**src/rtl/matrix_mult_seq.sv**
```systemverilog
// matrix_mult_seq: sequential matrix multiplier C = A x B using one
// multiply-accumulate unit, one product per clock.
//
// Ports:
//   clk  - clock, all state changes on the rising edge
//   rst  - asynchronous active-low reset
//   vin  - one-cycle request pulse; A and B are sampled on the same edge
//   A    - rowsA x colsA matrix, row-major, element 0 at the LSB
//   B    - rowsB x colsB matrix, same packing
//   vout - one-cycle pulse when C holds the new result
//   busy - high from the capture edge until the end of the vout cycle
//   C    - rowsA x colsB result, same packing, elements truncated to dsize bits
module matrix_mult_seq #(
    parameter int dsize = 8,
    parameter int rowsA = 3,
    parameter int colsA = 1,
    parameter int rowsB = 1,
    parameter int colsB = 3
) (
    input  logic                         clk,
    input  logic                         rst,
    input  logic                         vin,
    input  logic [rowsA*colsA*dsize-1:0] A,
    input  logic [rowsB*colsB*dsize-1:0] B,
    output logic                         vout,
    output logic                         busy,
    output logic [rowsA*colsB*dsize-1:0] C
);

    localparam int IW = (rowsA > 1) ? $clog2(rowsA) : 1;
    localparam int JW = (colsB > 1) ? $clog2(colsB) : 1;
    localparam int KW = (colsA > 1) ? $clog2(colsA) : 1;
    localparam int PW = 2 * dsize;
    // Wide enough to sum colsA full-width products without wrapping.
    localparam int AW = 2 * dsize + $clog2(colsA + 1);

    typedef enum logic [1:0] {
        IDLE,
        MAC,
        DONE
    } state_t;

    state_t state, state_next;

    logic [dsize-1:0] a_mem       [rowsA][colsA];
    logic [dsize-1:0] b_mem       [rowsB][colsB];
    logic [dsize-1:0] shadow      [rowsA][colsB];
    logic [dsize-1:0] shadow_next [rowsA][colsB];

    logic [rowsA*colsB*dsize-1:0] c_q;
    logic [rowsA*colsB*dsize-1:0] c_next_flat;

    logic [IW-1:0] i;
    logic [JW-1:0] j;
    logic [KW-1:0] k;
    logic [PW-1:0] prod;
    logic [AW-1:0] acc;
    logic [AW-1:0] acc_next;

    logic k_last, j_last, i_last;
    logic elem_done, final_elem;

    // ---------------------------------------------------------------
    // MAC datapath and result assembly
    // ---------------------------------------------------------------
    always_comb begin
        prod       = PW'(a_mem[i][k]) * PW'(b_mem[k][j]);
        acc_next   = ((k == '0) ? '0 : acc) + AW'(prod);
        k_last     = (k == KW'(colsA - 1));
        j_last     = (j == JW'(colsB - 1));
        i_last     = (i == IW'(rowsA - 1));
        elem_done  = (state == MAC) && k_last;
        final_elem = elem_done && j_last && i_last;

        shadow_next = shadow;
        if (elem_done) begin
            shadow_next[i][j] = acc_next[dsize-1:0];
        end

        // Flattened view including the element written this cycle, so the
        // final element reaches C on the same edge that produces it.
        c_next_flat = '0;
        for (int unsigned r = 0; r < rowsA; r++) begin
            for (int unsigned c = 0; c < colsB; c++) begin
                c_next_flat[(r*colsB+c)*dsize +: dsize] = shadow_next[r][c];
            end
        end
    end

    always_ff @(posedge clk or negedge rst) begin
        if (!rst) begin
            for (int unsigned r = 0; r < rowsA; r++) begin
                for (int unsigned c = 0; c < colsA; c++) begin
                    a_mem[r][c] <= '0;
                end
                for (int unsigned c = 0; c < colsB; c++) begin
                    shadow[r][c] <= '0;
                end
            end
            for (int unsigned r = 0; r < rowsB; r++) begin
                for (int unsigned c = 0; c < colsB; c++) begin
                    b_mem[r][c] <= '0;
                end
            end
            c_q <= '0;
            acc <= '0;
            i   <= '0;
            j   <= '0;
            k   <= '0;
        end else begin
            if (state == IDLE && vin) begin
                for (int unsigned r = 0; r < rowsA; r++) begin
                    for (int unsigned c = 0; c < colsA; c++) begin
                        a_mem[r][c] <= A[(r*colsA+c)*dsize +: dsize];
                    end
                end
                for (int unsigned r = 0; r < rowsB; r++) begin
                    for (int unsigned c = 0; c < colsB; c++) begin
                        b_mem[r][c] <= B[(r*colsB+c)*dsize +: dsize];
                    end
                end
                i <= '0;
                j <= '0;
                k <= '0;
            end else if (state == MAC) begin
                acc    <= acc_next;
                shadow <= shadow_next;
                if (k_last) begin
                    k <= '0;
                    if (j_last) begin
                        j <= '0;
                        i <= i_last ? '0 : i + 1'b1;
                    end else begin
                        j <= j + 1'b1;
                    end
                end else begin
                    k <= k + 1'b1;
                end
                if (final_elem) begin
                    c_q <= c_next_flat;
                end
            end
        end
    end

    // ---------------------------------------------------------------
    // Control FSM
    // ---------------------------------------------------------------
    always_ff @(posedge clk or negedge rst) begin
        if (!rst) begin
            state <= IDLE;
        end else begin
            state <= state_next;
        end
    end

    always_comb begin
        state_next = state;
        case (state)
            IDLE:    if (vin) state_next = MAC;
            MAC:     if (final_elem) state_next = DONE;
            DONE:    state_next = IDLE;
            default: state_next = IDLE;
        endcase
    end

    always_comb begin
        vout = (state == DONE);
        busy = (state != IDLE);
        C    = c_q;
    end

endmodule

```
**config.mk**
```make
export PLATFORM = ihp-sg13g2
export DESIGN_NAME = matrix_mult_seq
export DESIGN_NICKNAME = d
export VERILOG_FILES = /design/src/rtl/matrix_mult_seq.sv
export SDC_FILE = /design/constraint.sdc
export NUM_CORES = 1
export LEC_CHECK = 0
export BUFFER_PORTS_ARGS = -buffer_cell sg13g2_buf_2
export CAP_MARGIN = 20
export CORE_UTILIZATION = 37
export DETAILED_ROUTE_END_ITERATION = 10
export SLEW_MARGIN = 20
export SYNTH_ARGS = -nofsm -noshare
export SYNTH_HDL_FRONTEND = slang
export SYNTH_SLANG_ARGS = --single-unit
```
**constraint.sdc**
```tcl
create_clock -name clk -period 4.28 [get_ports clk]
set_input_delay 1.07 -clock clk [delete_from_list [all_inputs] [get_ports clk]]
set_output_delay 1.07 -clock clk [all_outputs]
set_load 0.01 [all_outputs]
```
==> impl_metrics.ini, run 1 <==
[outcome]
outcome = finished, violations left
violations = fanout limit

[timing]
fmax_mhz = 313
drv_fanout = 1
slew_viol_final = 0
setup_tns_ns = 0
tightest_slew_ns = 0.426
hold-worst-slack_ns = 0.291
setup_viol = 0
post-route-min-period_ns = 3.19
period_share_pct = 74.6
finClkSkew_ns = 0.00906
rsz0062_at_grt = no
hold_viol_final = 0
setup_slack_ns = 1.09
slew_headroom_pct = 83.0

[global_route]
grt_usage_pct = 7.01
grt_max_degree = 17
antenna_found_initial = 0
grt_pass1_wl_mm = 47.6
overflow = 0
first_global_vias = 6718

[cts]
cts_setup_buffers = 0
cts_resized = 0
hold_buffers = 0
insertion_delay_ns = 0.37
h-tree-depth = 5
path_clk_slew_ns = 0.03
cts_tree = built
clk_path_buf_depth = 3
cts_root_buf = buf_8
cts_sinks = 190
cts_buffers = 49

[final_layout]
drive_above_1_share_pct = 17.8
layout_commonest_cell = dfrbpq_1
final_cell_mix = dfrbpq_1, mux2_1, buf_2
syn2layout_area_growth_pct = 16.5
utilization_pct = 44.1
nets = 1041
diodes = 0

[setup_path]
critPathRequiredTime_ns = 4.52
path_cells = buf_1 > nor2b_1 > a22oi_1 > a221oi_1 > or3_1 > nand4_1 > xor2_1 > or3_1 > a221oi_1 > nor2_1 > a221oi_1 > xnor2_1 > buf_1 > o21ai_1
critPathSlowestCell = nor2b_1
crit_path_start_kind = flop
worst-path-stages = 14
cpPeakStageDelay_ns = 0.33
cp_max_fo = 8
path_buf_inv = 2
r2r_slack_ns = 1.09
critical_path_class = flop to flop
crit_end = shadow[55]
cp-end-kind = flop
crit_start = i[1]
crit_family = compound AO/OA/AOI/OAI gates
r2r-start = i[1]
ff2ff_path_depth = 14
crit_top_cell = a221oi_1
r2r_end = shadow[55]
crit_arrival_ns = 3.43

[floorplanning]
taps = 0
pin_count = 125
start_util_pct = 37.9
die_area_sq_um = 59200
die_w_um = 243
coreArea_sq_um = 42400
die_h_um = 243
rows = 54

[logic_synthesis]
syn_area_per_cell_sq_um = 20.4
synth_nets = 840
synth.distinct_cells = 31
synth_seq_area_share_pct = 57.9
ys_ff_latch = 190
synthCells = 789
synth_area_sq_um = 16100
synth_top_area_cell = dfrbpq_1
yosysWarnings = 1
synth_top_area_share_pct = 57.9
synth_area_leaders = dfrbpq_1, mux2_1, o21ai_1

[place]
dpl_worst_slack_ns = 1.14
port_buffers = 124
place_congestion = 0.509
hpwl_mm = 24.1

[routing]
routed-wl-metal4_um = 482
wirelength_metal2_mm = 17.7
drtAntennaViolNets = 0
vias = 6359
first_iter_violations = 372
wl_mm = 31.0
wl_per_cell_um = 31.3
drc = 0
viasPerCell = 6.42
drt-pass1-iter-count = 4
wl_metal3_mm = 12.8

[worst_hold_path]
holdCritPathClass = flop to flop

[flow_run]
drv_cap = 0
[final cells by class]
type / count / area [sq um]
clock buffer: 49 / 1500
clock inverter: 2 / 10.9
fill: 2465 / 23700
inverter: 8 / 43.5
multi-input combinational: 522 / 6040
sequential: 190 / 9310
timing repair buffer: 219 / 1810
[state kept, by name (all words and copies together), names as in the netlist]
name and flops:
C 72, shadow 64, a_mem 24, b_mem 24, i 2, j 2, state 2
[worst min path at each step]
stage,from,to,slack [ns],cells past startpoint
after floorplan,shadow[15],shadow[15],0.26,2
after global placement,shadow[38],shadow[38],0.28,2
after detailed placement,shadow[38],shadow[38],0.28,2
after CTS,shadow[46],shadow[46],0.29,2
after global routing,shadow[46],shadow[46],0.30,2
final,shadow[46],shadow[46],0.29,2
[synth_stat cells, drive strengths merged]
library cell,n
and3,2
nand3b,3
a21oi,17
buf,69
and2,2
nand2b,3
a22oi,26
xor2,3
nor2,42
nand3,11
or3,3
nor2b,15
a221oi,9
nand2,104
or4,2
o21ai,92
inv,8
dfrbpq,190
nor3,6
or2,4
nor4,5
a21o,7
nand4,4
mux2,130
xnor2,32
[tightest hold or removal path: cells and delay by family, from the launching register on]
kind               cells  cell delay, ns
DFF                    1            0.18
AOI/OAI and AO/OA      1            0.04
and+or+nand+nor        1            0.04
[metrics by stage]
| step | instances | instance area [sq um] |
|---|---|---|
| 2_1_floorplan | 789 | 16100 |
| 3_3_place_gp | 939 | 17200 |
| 3_5_place_dp | 939 | 17200 |
| 4_1_cts | 990 | 18700 |
| 5_1_grt | 990 | 18700 |
| 6_report | 990 | 18700 |
[per-layer routing]
metal	share of wire [%]	global-route usage, %
Metal5	0	0
Metal2	57	18.2
Metal4	1.6	0
Metal3	41	10.6
[kinds of logic after synthesis]
logic type             share of synthesized area (%)
AND/OR/NAND/NOR                                 10.5
XOR/XNOR                                        3.16
buffers and inverters                           4.45
AO/OA/AOI/OAI                                   9.28
multiplexers                                    14.7
flip-flops                                      57.9
Power of run 1 is not shown: default switching activity piles up to over one toggle a cycle in this logic, so the estimate is an artifact.
==> run 2, diff against run 1 <==
clock period = 2.9 ns   (was 4.28 ns; I/O delays follow)
==> impl_metrics.ini, run 2 (synthesis gave the netlist of run 1 again) <==
[floorplanning]
pin_count = 125
die_h_um = 243
start_util_pct = 37.9
die_area_sq_um = 59200
die_w_um = 243
coreArea_sq_um = 42400
rows = 54
taps = 0

[global_route]
antenna_found_initial = 0
overflow = 0
gr-max-usage-layer = Metal2
grt_util_metal2_pct = 18.1
grt_usage_pct = 7.08
grt_util_metal4_pct = 0.133
grt_pass1_wl_mm = 47.8
grt_max_degree = 17
use_metal3_pct = 10.8
first_global_vias = 6756

[final_layout]
utilization_pct = 44.9
syn2layout_area_growth_pct = 18.5
drive_above_1_share_pct = 19.1
nets = 1076
largest_reg_flops = 72
diodes = 0
layout_commonest_cell = dfrbpq_1
final_cell_mix = dfrbpq_1, buf_2, mux2_1
finalNonFillerCells = 1025
design_area_sq_um = 19000

[setup_path]
crit_family = compound AO/OA/AOI/OAI gates
crit_path_start_kind = flop
critPathRequiredTime_ns = 3.14
critPathSlowestCell = dfrbpq_1
cp_max_fo = 8
crit_arrival_ns = 2.90
critical_path_class = flop to flop
cpPeakStageDelay_ns = 0.27
cp-end-kind = flop
path_buf_inv = 3
path_cells = buf_2 > mux2_1 > mux2_1 > a221oi_1 > or3_1 > nand4_1 > xor2_1 > or3_1 > a221oi_1 > buf_2 > nor2_1 > a221oi_1 > xnor2_1 > buf_2 > o21ai_1

[routing]
viasPerCell = 6.34
drc = 0
wl_mm = 31.5
drt-pass1-iter-count = 4
drtAntennaViolNets = 0
wl_per_cell_um = 30.7
first_iter_violations = 284
vias = 6495

[timing]
setup_viol = 0
fmax_mhz = 376
post-route-min-period_ns = 2.66
finClkSkew_ns = 0.0109
drv_fanout = 1
hold_viol_final = 0
slew_viol_final = 0
period_share_pct = 91.8
tightest_slew_ns = 0.448
slew_headroom_pct = 82.1

[cts]
path_clk_slew_ns = 0.03
cts_root_buf = buf_8
insertion_delay_ns = 0.37
cts_buffers = 49
cts_tree = built
cts_sinks = 190
clk_path_buf_depth = 3
hold_buffers = 0
h-tree-depth = 5

[place]
dpl_cell_area_sq_um = 17300
place_congestion = 0.500
place_inst = 955
hpwl_mm = 24.5
port_buffers = 124

[worst_hold_path]
holdCritPathClass = flop to flop

[outcome]
violations = fanout limit
outcome = finished, violations left

[flow_run]
drv_cap = 0
run 2: layout make-up:
type	count	area [sq um]
inverter	8	43.5
clock buffer	49	1500
multi-input combinational	522	6050
timing repair buffer	254	2130
fill	2408	23400
sequential	190	9310
clock inverter	2	10.9
run 2: worst paths after layout:
check | start | endpoint | slack (ns) | depth (start not counted)
min | shadow[46] | shadow[46] | 0.28 | 2
min reg2reg | shadow[46] | shadow[46] | 0.28 | 2
max reg2reg | j[0] | shadow[63] | 0.24 | 15
max | j[0] | shadow[63] | 0.24 | 15
max in group asynchronous | rst | C[7] | 1.50 | 4
min in group asynchronous | rst | shadow[55] | 0.80 | 2
run 2: routing by layer:
layer	wire [um]	share of wire, %	up-vias
Metal1	-	-	3360
Metal2	17500	56	3007
Metal3	13100	42	125
Metal4	866	2.7	3
Metal5	12	0.038	-
run 2: what timing repair did:
action                     4_1_cts  5_1_grt
setup buffers                    0       19
setup endpoints to repair        0       14
resized for setup                0        5
run 2: worst min-delay path, delay by kind of cell, from the launching register on:
family	cells	cell delay, ns
AOI/OAI and AO/OA	1	0.04
DFF	1	0.18
and+or+nand+nor	1	0.04
run 2: stage by stage:
stage          setup WS, ns  hold slack [ns]  TNS [ns]
2_1_floorplan         0.541            0.262         0
3_3_place_gp          0.159            0.275         0
3_5_place_dp         0.0944            0.276         0
4_1_cts              0.0739            0.287         0
5_1_grt             -0.0136            0.282   -0.0366
6_report              0.238            0.285         0
Power of run 2 is left out for the same reason.
